<file path="config.mk">
export PLATFORM = asap7
export DESIGN_NAME = sub16u_apx_pipe
export DESIGN_NICKNAME = d
export VERILOG_FILES = /design/src/rtl/sub16u_apx_pipe.sv
export SDC_FILE = /design/constraint.sdc
export NUM_CORES = 1
export LEC_CHECK = 0
export BUFFER_PORTS_ARGS = -buffer_cell BUFx2_ASAP7_75t_R
export CAP_MARGIN = 40
export CORE_ASPECT_RATIO = 1.2
export CORE_MARGIN = 2
export CORE_UTILIZATION = 25
export CORNER = TC
export CTS_CLUSTER_SIZE = 20
export DETAILED_ROUTE_END_ITERATION = 16
export HOLD_SLACK_MARGIN = 10.0
export PLACE_DENSITY = 0.58
export REMOVE_ABC_BUFFERS = 1
export SLEW_MARGIN = 20
export SYNTH_ARGS = -nofsm -noshare
export SYNTH_HDL_FRONTEND = slang
export SYNTH_SLANG_ARGS = --single-unit
</file>
<file path="constraint.sdc">
# times in ps, capacitances in fF
create_clock -name clk -period 250 [get_ports clk]
set_input_delay 62.5 -clock clk [delete_from_list [all_inputs] [get_ports clk]]
set_output_delay 62.5 -clock clk [all_outputs]
set_load 5 [all_outputs]
</file>
<file path="src/rtl/sub16u_apx_pipe.sv">
// Two-stage handshaked approximate 16-bit unsigned subtractor. The low three result bits pass A through.
// Optional error monitor (err_mag, err_cnt) is built when SUB16U_ERRMON_EN is defined.
module sub16u_apx_pipe (
  input  logic        clk,
  input  logic        rst,
  input  logic        in_valid,
  output logic        in_ready,
  input  logic [15:0] A,
  input  logic [15:0] B,
  output logic        out_valid,
  input  logic        out_ready,
  output logic [16:0] O
`ifdef SUB16U_ERRMON_EN
  ,
  output logic [2:0]  err_mag,
  output logic [15:0] err_cnt
`endif
);

  logic        r_s1_valid;
  logic [5:0]  r_s1_a_hi;
  logic [5:0]  r_s1_b_hi;
  logic [9:0]  r_s1_o_lo;
  logic        r_s1_borrow;
  logic        r_s2_valid;
  logic [16:0] r_s2_o;

  logic        w_s2_load;
  logic        w_s1_adv;
  logic        w_accept;
  logic [7:0]  w_lo_diff;
  logic [6:0]  w_hi_diff;

  assign w_s2_load = !r_s2_valid || out_ready;
  assign w_s1_adv  = w_s2_load;
  assign in_ready  = !rst && (!r_s1_valid || w_s1_adv);
  assign w_accept  = in_valid && in_ready;

  // Bit 7 of the low difference is the borrow out of result bit 9.
  assign w_lo_diff = {1'b0, A[9:3]} - {1'b0, B[9:3]};
  assign w_hi_diff = {1'b0, r_s1_a_hi} - {1'b0, r_s1_b_hi} - {6'b0, r_s1_borrow};

  always_ff @(posedge clk) begin
    if (rst) begin
      r_s1_valid  <= 1'b0;
      r_s1_a_hi   <= '0;
      r_s1_b_hi   <= '0;
      r_s1_o_lo   <= '0;
      r_s1_borrow <= 1'b0;
    end else begin
      if (in_ready) r_s1_valid <= in_valid;
      if (w_accept) begin
        r_s1_a_hi   <= A[15:10];
        r_s1_b_hi   <= B[15:10];
        r_s1_o_lo   <= {w_lo_diff[6:0], A[2:0]};
        r_s1_borrow <= w_lo_diff[7];
      end
    end
  end

  // O only changes when a real result moves in, so it holds while stalled.
  always_ff @(posedge clk) begin
    if (rst) begin
      r_s2_valid <= 1'b0;
      r_s2_o     <= '0;
    end else if (w_s2_load) begin
      r_s2_valid <= r_s1_valid;
      if (r_s1_valid) r_s2_o <= {w_hi_diff, r_s1_o_lo};
    end
  end

  assign out_valid = r_s2_valid;
  assign O         = r_s2_o;

`ifdef SUB16U_ERRMON_EN
  logic [2:0]  r_s1_err;
  logic [2:0]  r_s2_err;
  logic [15:0] r_err_cnt;

  always_ff @(posedge clk) begin
    if (rst) begin
      r_s1_err  <= '0;
      r_s2_err  <= '0;
      r_err_cnt <= '0;
    end else begin
      if (w_accept) r_s1_err <= B[2:0];
      if (w_s2_load && r_s1_valid) r_s2_err <= r_s1_err;
      if (r_s2_valid && out_ready && (r_s2_err != 3'd0) && (r_err_cnt != 16'hFFFF)) begin
        r_err_cnt <= r_err_cnt + 16'd1;
      end
    end
  end

  assign err_mag = r_s2_err;
  assign err_cnt = r_err_cnt;
`else
  logic w_unused_b_lo;
  assign w_unused_b_lo = ^B[2:0];
`endif

endmodule
</file>
; ---- Word level (Yosys, flattened, before mapping)
; Cells that the tools add are included.
[totals]
register_bits = 42
input_bits = 36
output_inout_bits = 19
elab_cells = 18
[classes]
add_sub_neg = 3
n_reduce_logical = 8
[op_table]
columns = op, count
row1 = $sub A7 B7 Y8, 1
row2 = $sub A6 B6 Y7, 1
row3 = $sub A7 B1 Y7, 1
row4 = $logic_not A1 Y1, 3
row5 = $logic_and A1 B1 Y1, 2
row6 = $logic_or A1 B1 Y1, 2
row7 = $reduce_and A2 Y1, 1

; ---- Longest topological paths before layout
; Gate-level depths: netlist of run 1.
[logic_depth]
depth_word = 5
mapped_depth = 8

; ---- Worst setup path after synthesis of run 1
; Ideal clock, no wire load.
[synth_timing]
kind = flip-flop to flip-flop
from = reg r_s1_b_hi[0]
to = reg r_s2_o[14], in the netlist O[14]
setup_ps = 20.1
arrival_time_ps = 253.3
t_required_ps = 229.9
slack_ps = -23.4
stages_incl_launch_ff = 9
n_path_buf = 0
synth_period_minus_slack_ps = 273.4
cell_sequence = DFFHQNx1 > INVx1 > FAx1 > INVx1 > FAx1 > MAJx2 > MAJx2 > XNOR2x2 > OA211x2
[synth_between]
elab_chain_len = 2
[synth_rtl]
columns = item, line_no
row1 = start: declaration, 22  ; logic [5:0] r_s1_b_hi;
row2 = start signal: assignment, 54  ; r_s1_b_hi <= B[15:10];
row3 = $sub A6 B6 Y7, 41  ; assign w_hi_diff = {1'b0, r_s1_a_hi} - {1'b0, r_s1_b_hi} - {6'b0, r_s1_borrow};
row4 = $sub A7 B1 Y7, 41
row5 = end signal: assignment, 68  ; if (r_s1_valid) r_s2_o <= {w_hi_diff, r_s1_o_lo};
row6 = end: declaration, 26  ; logic [16:0] r_s2_o;
; Every way passes these cells.
; A chain may end at the register's enable or synchronous reset.

; ---- Worst setup path after layout of run 1
[layout_timing]
from = reg r_s1_borrow
to = reg r_s2_o[14], in the netlist O[14]
[layout_between]
elab_chain_len = 1
[layout_rtl]
columns = item, line_no
row1 = start: declaration, 24  ; logic r_s1_borrow;
row2 = start signal: assignment, 56  ; r_s1_borrow <= w_lo_diff[7];
row3 = $sub A7 B1 Y7, 41
; Every way passes these cells.

==> summary.txt, run 1 <==
Placed design
  • Pre-CTS setup slack: -29.2 ps
  • Final HPWL DP: 565 um
  • Placer Congestion: approximately 0.53
  • Port bufs: approximately 50
  • Placed Instances: 403

Hold path
  • Class of the tightest hold or removal check: input pin to register
  • Critical hold path startpoint: B[11]

Timing
  • Clock skew: 2.77 ps
  • Rel. slew slack: between 70% and 80%
  • PnR worst setup slack: -29.8 ps
  • Slew Limit Fails: 0
  • Worst-Margin Slew: about 70 ps
  • Fin crit share: 112%
  • Minimum clock period: 280 ps
  • Maximum clock rate: 3.57 GHz
  • Hold Vio Cnt, Final: 0
  • Finish-stage setup viols: 4
  • RSZ-0062 raised after global routing: yes

Route
  • DR DRC count: 0
  • Detail Route Antenna Nets: 0
  • Detailed-route vias per instance: 5.44
  • DR WL/cell: 1.62 um
  • Iter 0 DRT Violations: 27
  • DR pass1 iterations: 3
  • Vias: between 2000 and 2500
  • Final wirelength: 670 um

Global route
  • Total GRT Usage: under 10%
  • First-pass GRT wire length: 1.09 mm
  • Largest net degree at the start of global routing: 18
  • Vias in the first global route: 2189
  • GRT overflow: 0

Die
  • Die width: around 14 um
  • Die Y: 16.5 um
  • Top Ports: 55
  • Die ar.: 239 sq um
  • Site Rows: 45
  • Initial Utilization: 26.0%
  • Core ar.: 126 sq um

Power and ir drop
  • Comb power frac: 28.9%
  • Max VDD drop: 0.00427 V
  • Internal: 0.370 mW
  • Sequential share of power: 44.7%
  • Clk pwr share: 26.4%
  • Switching power: 0.150 mW
  • Leakage: approximately 34 nW
  • Sw frac: 28.8%
  • P per Cell Area: 12500 nW/um^2

Synthesis
  • Register area share after synthesis: a little under two fifths
  • Synth top area share: 37.4%
  • Area contributors post-synth: DFFHQNx1, INVx1, OA211x2, XNOR2x2, NAND2x1
  • Post-Synthesis Cells: 250
  • Syn Area/Cell: about 0.13 sq um
  • Synth cell types: 32
  • Cell area after synthesis: 32.7 sq um
  • Synth warnings: 1
  • Yosys top cell by area: DFFHQNx1
  • Seq cells post-synth: 42

Cells and area
  • Diode count: 0
  • Nets@finish: 362
  • Final Non-Filler Cells: slightly above 400
  • Layout area overhead: 27.1%
  • Share of layout cells above drive strength 1: 44.4%

Flow run
  • MaxCap Viol Count: 0

Worst setup path
  • Reg-to-reg startpoint: r_s1_borrow$_SDFFE_PP0P_
  • CP Data Required Time: 303 ps
  • CP startpoint kind: register
  • Crit. Startpoint: r_s1_borrow$_SDFFE_PP0P_
  • Kind of critical path: register to register
  • Crit path max fanout: 2
  • CP max stage delay: 57 ps
  • Crit-path slowest cell: DFFHQNx1
  • R2R setup slack: -30 ps
  • CP cell instances: INVx1 > FAx1 > INVx1 > FAx1 > MAJx2 > MAJx2 > XNOR2x2 > OA211x2
  • Worst path arrival time: 332 ps
  • Setup crit end kind: register

CTS
  • Root buffer cell: BUFx4
  • Htree depth: 2
  • Worst-skew pair later-pin latency: 57 ps
  • Total CTS buffers: 5
  • # clock sinks: 42
  • Reg clk slew, reported paths: between 20 and 25 ps
  • CTS tree: done
  • Clock buffer depth: 2
  • Hold Buf Count CTS: 0

Run status
  • Failing checks: negative setup slack
  • Outcome: finished, violations left
[cell usage after synthesis]
cell type and count:
NOR2x2 2, OA211x2 17, NOR2x1 3, NAND2x1 18, AND2x2 2, OR2x2 1, OAI21x1 10, OR4x1 1
XOR2x2 4, AO21x1 14, AND3x1 12, BUFx12f 1, AO22x1 3, AOI221x1 1, NOR3x1 1, FAx1 3
AND4x1 2, AOI22x1 1, AO211x2 1, NOR3x2 1, BUFx6f 2, XNOR2x2 11, INVx1 50, AOI211x1 3
OR3x1 11, BUFx2 7, AO221x1 4, OA21x2 10, MAJx2 8, AOI21x1 3, NAND3x1 1, DFFHQNx1 42
[layout make-up]
type | instances | area (sq um)
Clock buffer | 7 | 0.919
Clock inverter | 1 | 0.0729
Fill cell | 662 | 84.4
Inverter | 50 | 2.22
Multi-Input combinational cell | 148 | 17.2
Sequential cell | 42 | 12.3
Tap cell | 90 | 2.62
Timing Repair Buffer | 76 | 6.28
[cells in the final DEF, fill, tap and decap left out, types with 4 or more instances in the layout]
cell	n
AND3x1	12
AO21x1	14
AO221x1	4
BUFx2	49
BUFx3	21
BUFx4	5
BUFx6f	6
DFFHQNx1	41
INVx1	48
MAJx2	8
NAND2x1	18
OA211x2	17
OA21x2	10
OAI21x1	10
OR3x1	11
XNOR2x2	11
XOR2x2	4
[registers in the layout, summed over array words and instances, names as in the netlist]
| name | cells |
|---|---|
| O | 17 |
| r_s1_o_lo | 10 |
| r_s1_a_hi | 6 |
| r_s1_b_hi | 6 |
| out_valid | 1 |
| r_s1_borrow | 1 |
| r_s1_valid | 1 |
[per-stage QoR]
step           util, %  instance area, sq um  hold slack [ps]  setup TNS, ps  power [mW]
5_1_grt           33.0                  41.6             19.5           -120       0.541
3_5_place_dp      31.9                  40.2             61.9           -131       0.391
6_report          33.0                  41.6             23.9          -64.8       0.520
3_3_place_gp      31.9                  40.2             61.5           -119       0.390
2_1_floorplan        -                  31.7             57.8           -935       0.347
4_1_cts           32.9                  41.5             22.1          -73.9       0.526
[layer usage]
layer	up-vias	share of wire [%]	GRT usage [%]	wire, um
M1	972	-	-	-
M2	1156	37	6.63	245
M3	85	47	6.83	313
M4	38	7.9	1.59	53
M5	0	8.7	2.39	58
M6	0	0	0	0
M7	-	0	0	0
[timing repair]
item	in CTS	in global routing
setup buffers	3	2
gates cloned	0	0
endpoints found under the setup margin	5	7
resized for setup	5	2
pin swaps	4	4
[power by group through the flow]
| stage | Sequential [mW] | Clock, mW | Combinational, mW |
|---|---|---|---|
| after floorplan | 0.240 | 0 | 0.107 |
| after global placement | 0.241 | 0 | 0.149 |
| after detailed placement | 0.241 | 0 | 0.150 |
| after CTS | 0.233 | 0.141 | 0.152 |
| after global routing | 0.234 | 0.148 | 0.159 |
| final | 0.233 | 0.137 | 0.150 |
[worst paths after layout]
check / to / cells past startpoint
setup reg to reg: O[14]$_SDFFE_PP0P_ / 8
hold reg to reg: O[16]$_SDFFE_PP0P_ / 1
setup / recovery: O[14]$_SDFFE_PP0P_ / 8
hold / removal: r_s1_b_hi[1]$_SDFFE_PP0P_ / 2
[critical path: cells and delay by family (launching register included)]
family	cells	cell delay, ps
compound gates	1	30
xor+xnor	1	35
fa+ha+maj	4	117
buf+inv	2	36
flops	1	57
[cell families (layout without fill, tap and decap cells)]
kind of cell | count (synthesis) | count (layout) | share of synthesized area, %
AO/OA/AOI/OAI | 67 | 67 | 23.9
flip-flops | 42 | 42 | 37.4
buffers and inverters | 60 | 134 | 9.94
XOR/XNOR | 15 | 15 | 7.35
adder cells (fa/ha/maj) | 11 | 11 | 5.08
AND/OR/NAND/NOR | 55 | 55 | 16.3
Note: power is estimated with default switching activity, not from simulation.
==> inputs of run 2 (changes only) <==
--- a/config.mk
+++ b/config.mk
@@ -14,7 +14,7 @@
 export CTS_CLUSTER_SIZE = 20
 export DETAILED_ROUTE_END_ITERATION = 16
 export HOLD_SLACK_MARGIN = 10.0
-export PLACE_DENSITY = 0.58
+export PLACE_DENSITY = 0.57
 export REMOVE_ABC_BUFFERS = 1
 export SLEW_MARGIN = 20
 export SYNTH_ARGS = -nofsm -noshare
==> constraint.sdc (replaced) <==
# times in ps, capacitances in fF
create_clock -name clk -period 320 [get_ports clk]
set_input_delay 80 -clock clk [delete_from_list [all_inputs] [get_ports clk]]
set_output_delay 80 -clock clk [all_outputs]
set_load 5 [all_outputs]
==> summary.txt, run 2 (synthesis results as in run 1) <==
Route
  • Detail Route Antenna Nets: 0
  • Final wirelength: approximately 650 um
  • Iter 0 DRT Violations: 55
  • Detailed-route vias per instance: 5.56
  • DR DRC count: 0
  • DR pass1 iterations: 3
  • DR WL/cell: 1.64 um
  • Vias: 2200

CTS
  • Hold Buf Count CTS: 0
  • Root buffer cell: BUFx4
  • Total CTS buffers: 5
  • Post-CTS Setup Bufs: 0
  • # clock sinks: 42
  • Worst-skew pair later-pin latency: between 50 and 60 ps
  • Htree depth: 2
  • CTS tree: done
  • Cts repair resizes: 0
  • Reg clk slew, reported paths: ~26 ps
  • Clock buffer depth: 2

Power and ir drop
  • Power, Total: 0.379 mW
  • Leakage: slightly above 30 nW
  • Max VDD drop: 0.00302 V
  • P per Cell Area: 9590 nW/um^2

Die
  • Die ar.: 239 sq um
  • Initial Utilization: 26.0%
  • Core ar.: 126 sq um
  • Top Ports: 55
  • Site Rows: 45
  • Die width: 14.4 um
  • Die Y: 16.5 um

Global route
  • First-pass GRT wire length: 1.05 mm
  • Vias in the first global route: 2133
  • M2 GRT Util: between 6 and 7%
  • Total GRT Usage: 3.40%
  • Grt M3 use: under 10%
  • GRT overflow: 0
  • Top Usage Layer GRT: M2
  • GRT M4 Usage: 1.39%
  • Largest net degree at the start of global routing: 21

Placed design
  • Port bufs: 51
  • Placer Congestion: 0.517
  • Placed Instances: 388
  • Final HPWL DP: 534 um

Cells and area
  • Fill count: 628
  • Share of layout cells above drive strength 1: 40.2%
  • Final Non-Filler Cells: 396
  • Nets@finish: about 340
  • Layout area overhead: 20.7%
  • Most frequent cells in the layout: BUFx2, INVx1, DFFHQNx1
  • Sequential Area: approximately 12 sq um
  • Max reg flops: 17
  • Diode count: 0
  • Area used by multi-input combinational logic: 17.2 sq um
  • Commonest non-fill, non-tap cell in the layout: BUFx2
  • Fin util: 31.3%

Timing
  • Finish-stage setup viols: 0
  • Minimum clock period: 301 ps
  • Rel. slew slack: 74.4%
  • Maximum clock rate: 3.32 GHz
  • Fin crit share: 94.1%
  • Slew Limit Fails: 0
  • RSZ-0062 raised after global routing: no
  • Hold Vio Cnt, Final: 0
  • Worst-Margin Slew: around 82 ps
  • Clock skew: 2.55 ps

Flow run
  • MaxCap Viol Count: 0

Hold path
  • Worst hold endpoint: r_s1_a_hi[2]$_SDFFE_PP0P_
  • Class of the tightest hold or removal check: input pin to register
  • Critical hold path startpoint: A[12]
  • Hold Path Depth: 2

Worst setup path
  • Crit. Startpoint: r_s1_valid$_SDFFE_PP0P_
  • Setup crit end kind: output pin
  • Reg-to-Reg End: O[14]$_SDFFE_PP0P_
  • CP startpoint kind: register
  • CP Data Required Time: 240 ps
  • Worst path arrival time: 221 ps
  • Reg-to-reg startpoint: r_s1_borrow$_SDFFE_PP0P_
  • CP max stage delay: around 85 ps
  • R2R setup slack: approximately 32 ps
  • Crit path max fanout: 6
  • Worst Reg-to-Reg Cells: 8
  • Kind of critical path: register to output pin
  • Crit-path slowest cell: DFFHQNx1
  • CP cell instances: NOR3x2 > NOR2x1 > BUFx2

Run status
  • Outcome: finished, final reports clean
-- run 2: cell count changes in the layout (fill, tap and decap cells not counted) --
cell      previous run  this run
BUFx10               2         0
DFFHQNx1            41        42
INVx1               48        50
BUFx3               21         5
BUFx2               49        51
INVx5                0         1
DFFHQNx2             1         0
INVx3                1         2
BUFx6f               6         2
INVx2                2         0
-- run 2: power by group --
group	internal, mW	switching [mW]	leakage (nW)	total [mW]
clock network	0.0330	0.0556	0.878	0.0885
logic	0.0539	0.0541	20.3	0.108
registers	0.172	0.00961	9.49	0.182
-- run 2: routing by layer --
| metal | up-vias | wire length (um) |
|---|---|---|
| M6 | 0 | 0 |
| M2 | 1141 | 248 |
| M7 | - | 0 |
| M4 | 39 | 49 |
| M1 | 934 | - |
| M5 | 0 | 57 |
| M3 | 86 | 295 |
-- run 2: how the worst max path moves through the flow --
stage                                end  slack (ps)  cells past startpoint
5_1_grt                         in_ready           6                      3
6_report                        in_ready          19                      3
3_3_place_gp   r_s1_o_lo[7]$_SDFFE_PP0P_          23                      9
4_1_cts                         in_ready          15                      3
3_5_place_dp   r_s1_o_lo[7]$_SDFFE_PP0P_          20                      9
2_1_floorplan   r_s1_borrow$_SDFFE_PP0P_         -11                      5
-- run 2: worst max-delay path: cells and delay by family, from the launching register on --
family                 cells  cell delay, ps
and+or+nand+nor            2              48
DFF                        1              85
buffers and inverters      1              29
-- run 2: per-stage QoR --
| stage | setup WS [ps] | instance area, sq um | TNS, ps | hold slack, ps |
|---|---|---|---|---|
| after floorplan | -11.2 | 31.7 | -11.2 | 57.8 |
| after global placement | 23.1 | 38.7 | 0 | 61.6 |
| after detailed placement | 20.2 | 38.7 | 0 | 62.0 |
| after CTS | 15.3 | 39.5 | 0 | 39.2 |
| after global routing | 6.12 | 39.5 | 0 | 37.6 |
| final | 18.9 | 39.5 | 0 | 40.7 |
-- run 2: final cells by class --
class,count,share of cell area (%)
clock buffer,5,1.29
clock inverter,3,0.628
inverter,50,5.54
multi-input combinational,148,43.6
sequential,42,31.0
tap,90,6.65
timing repair buffer,58,11.3
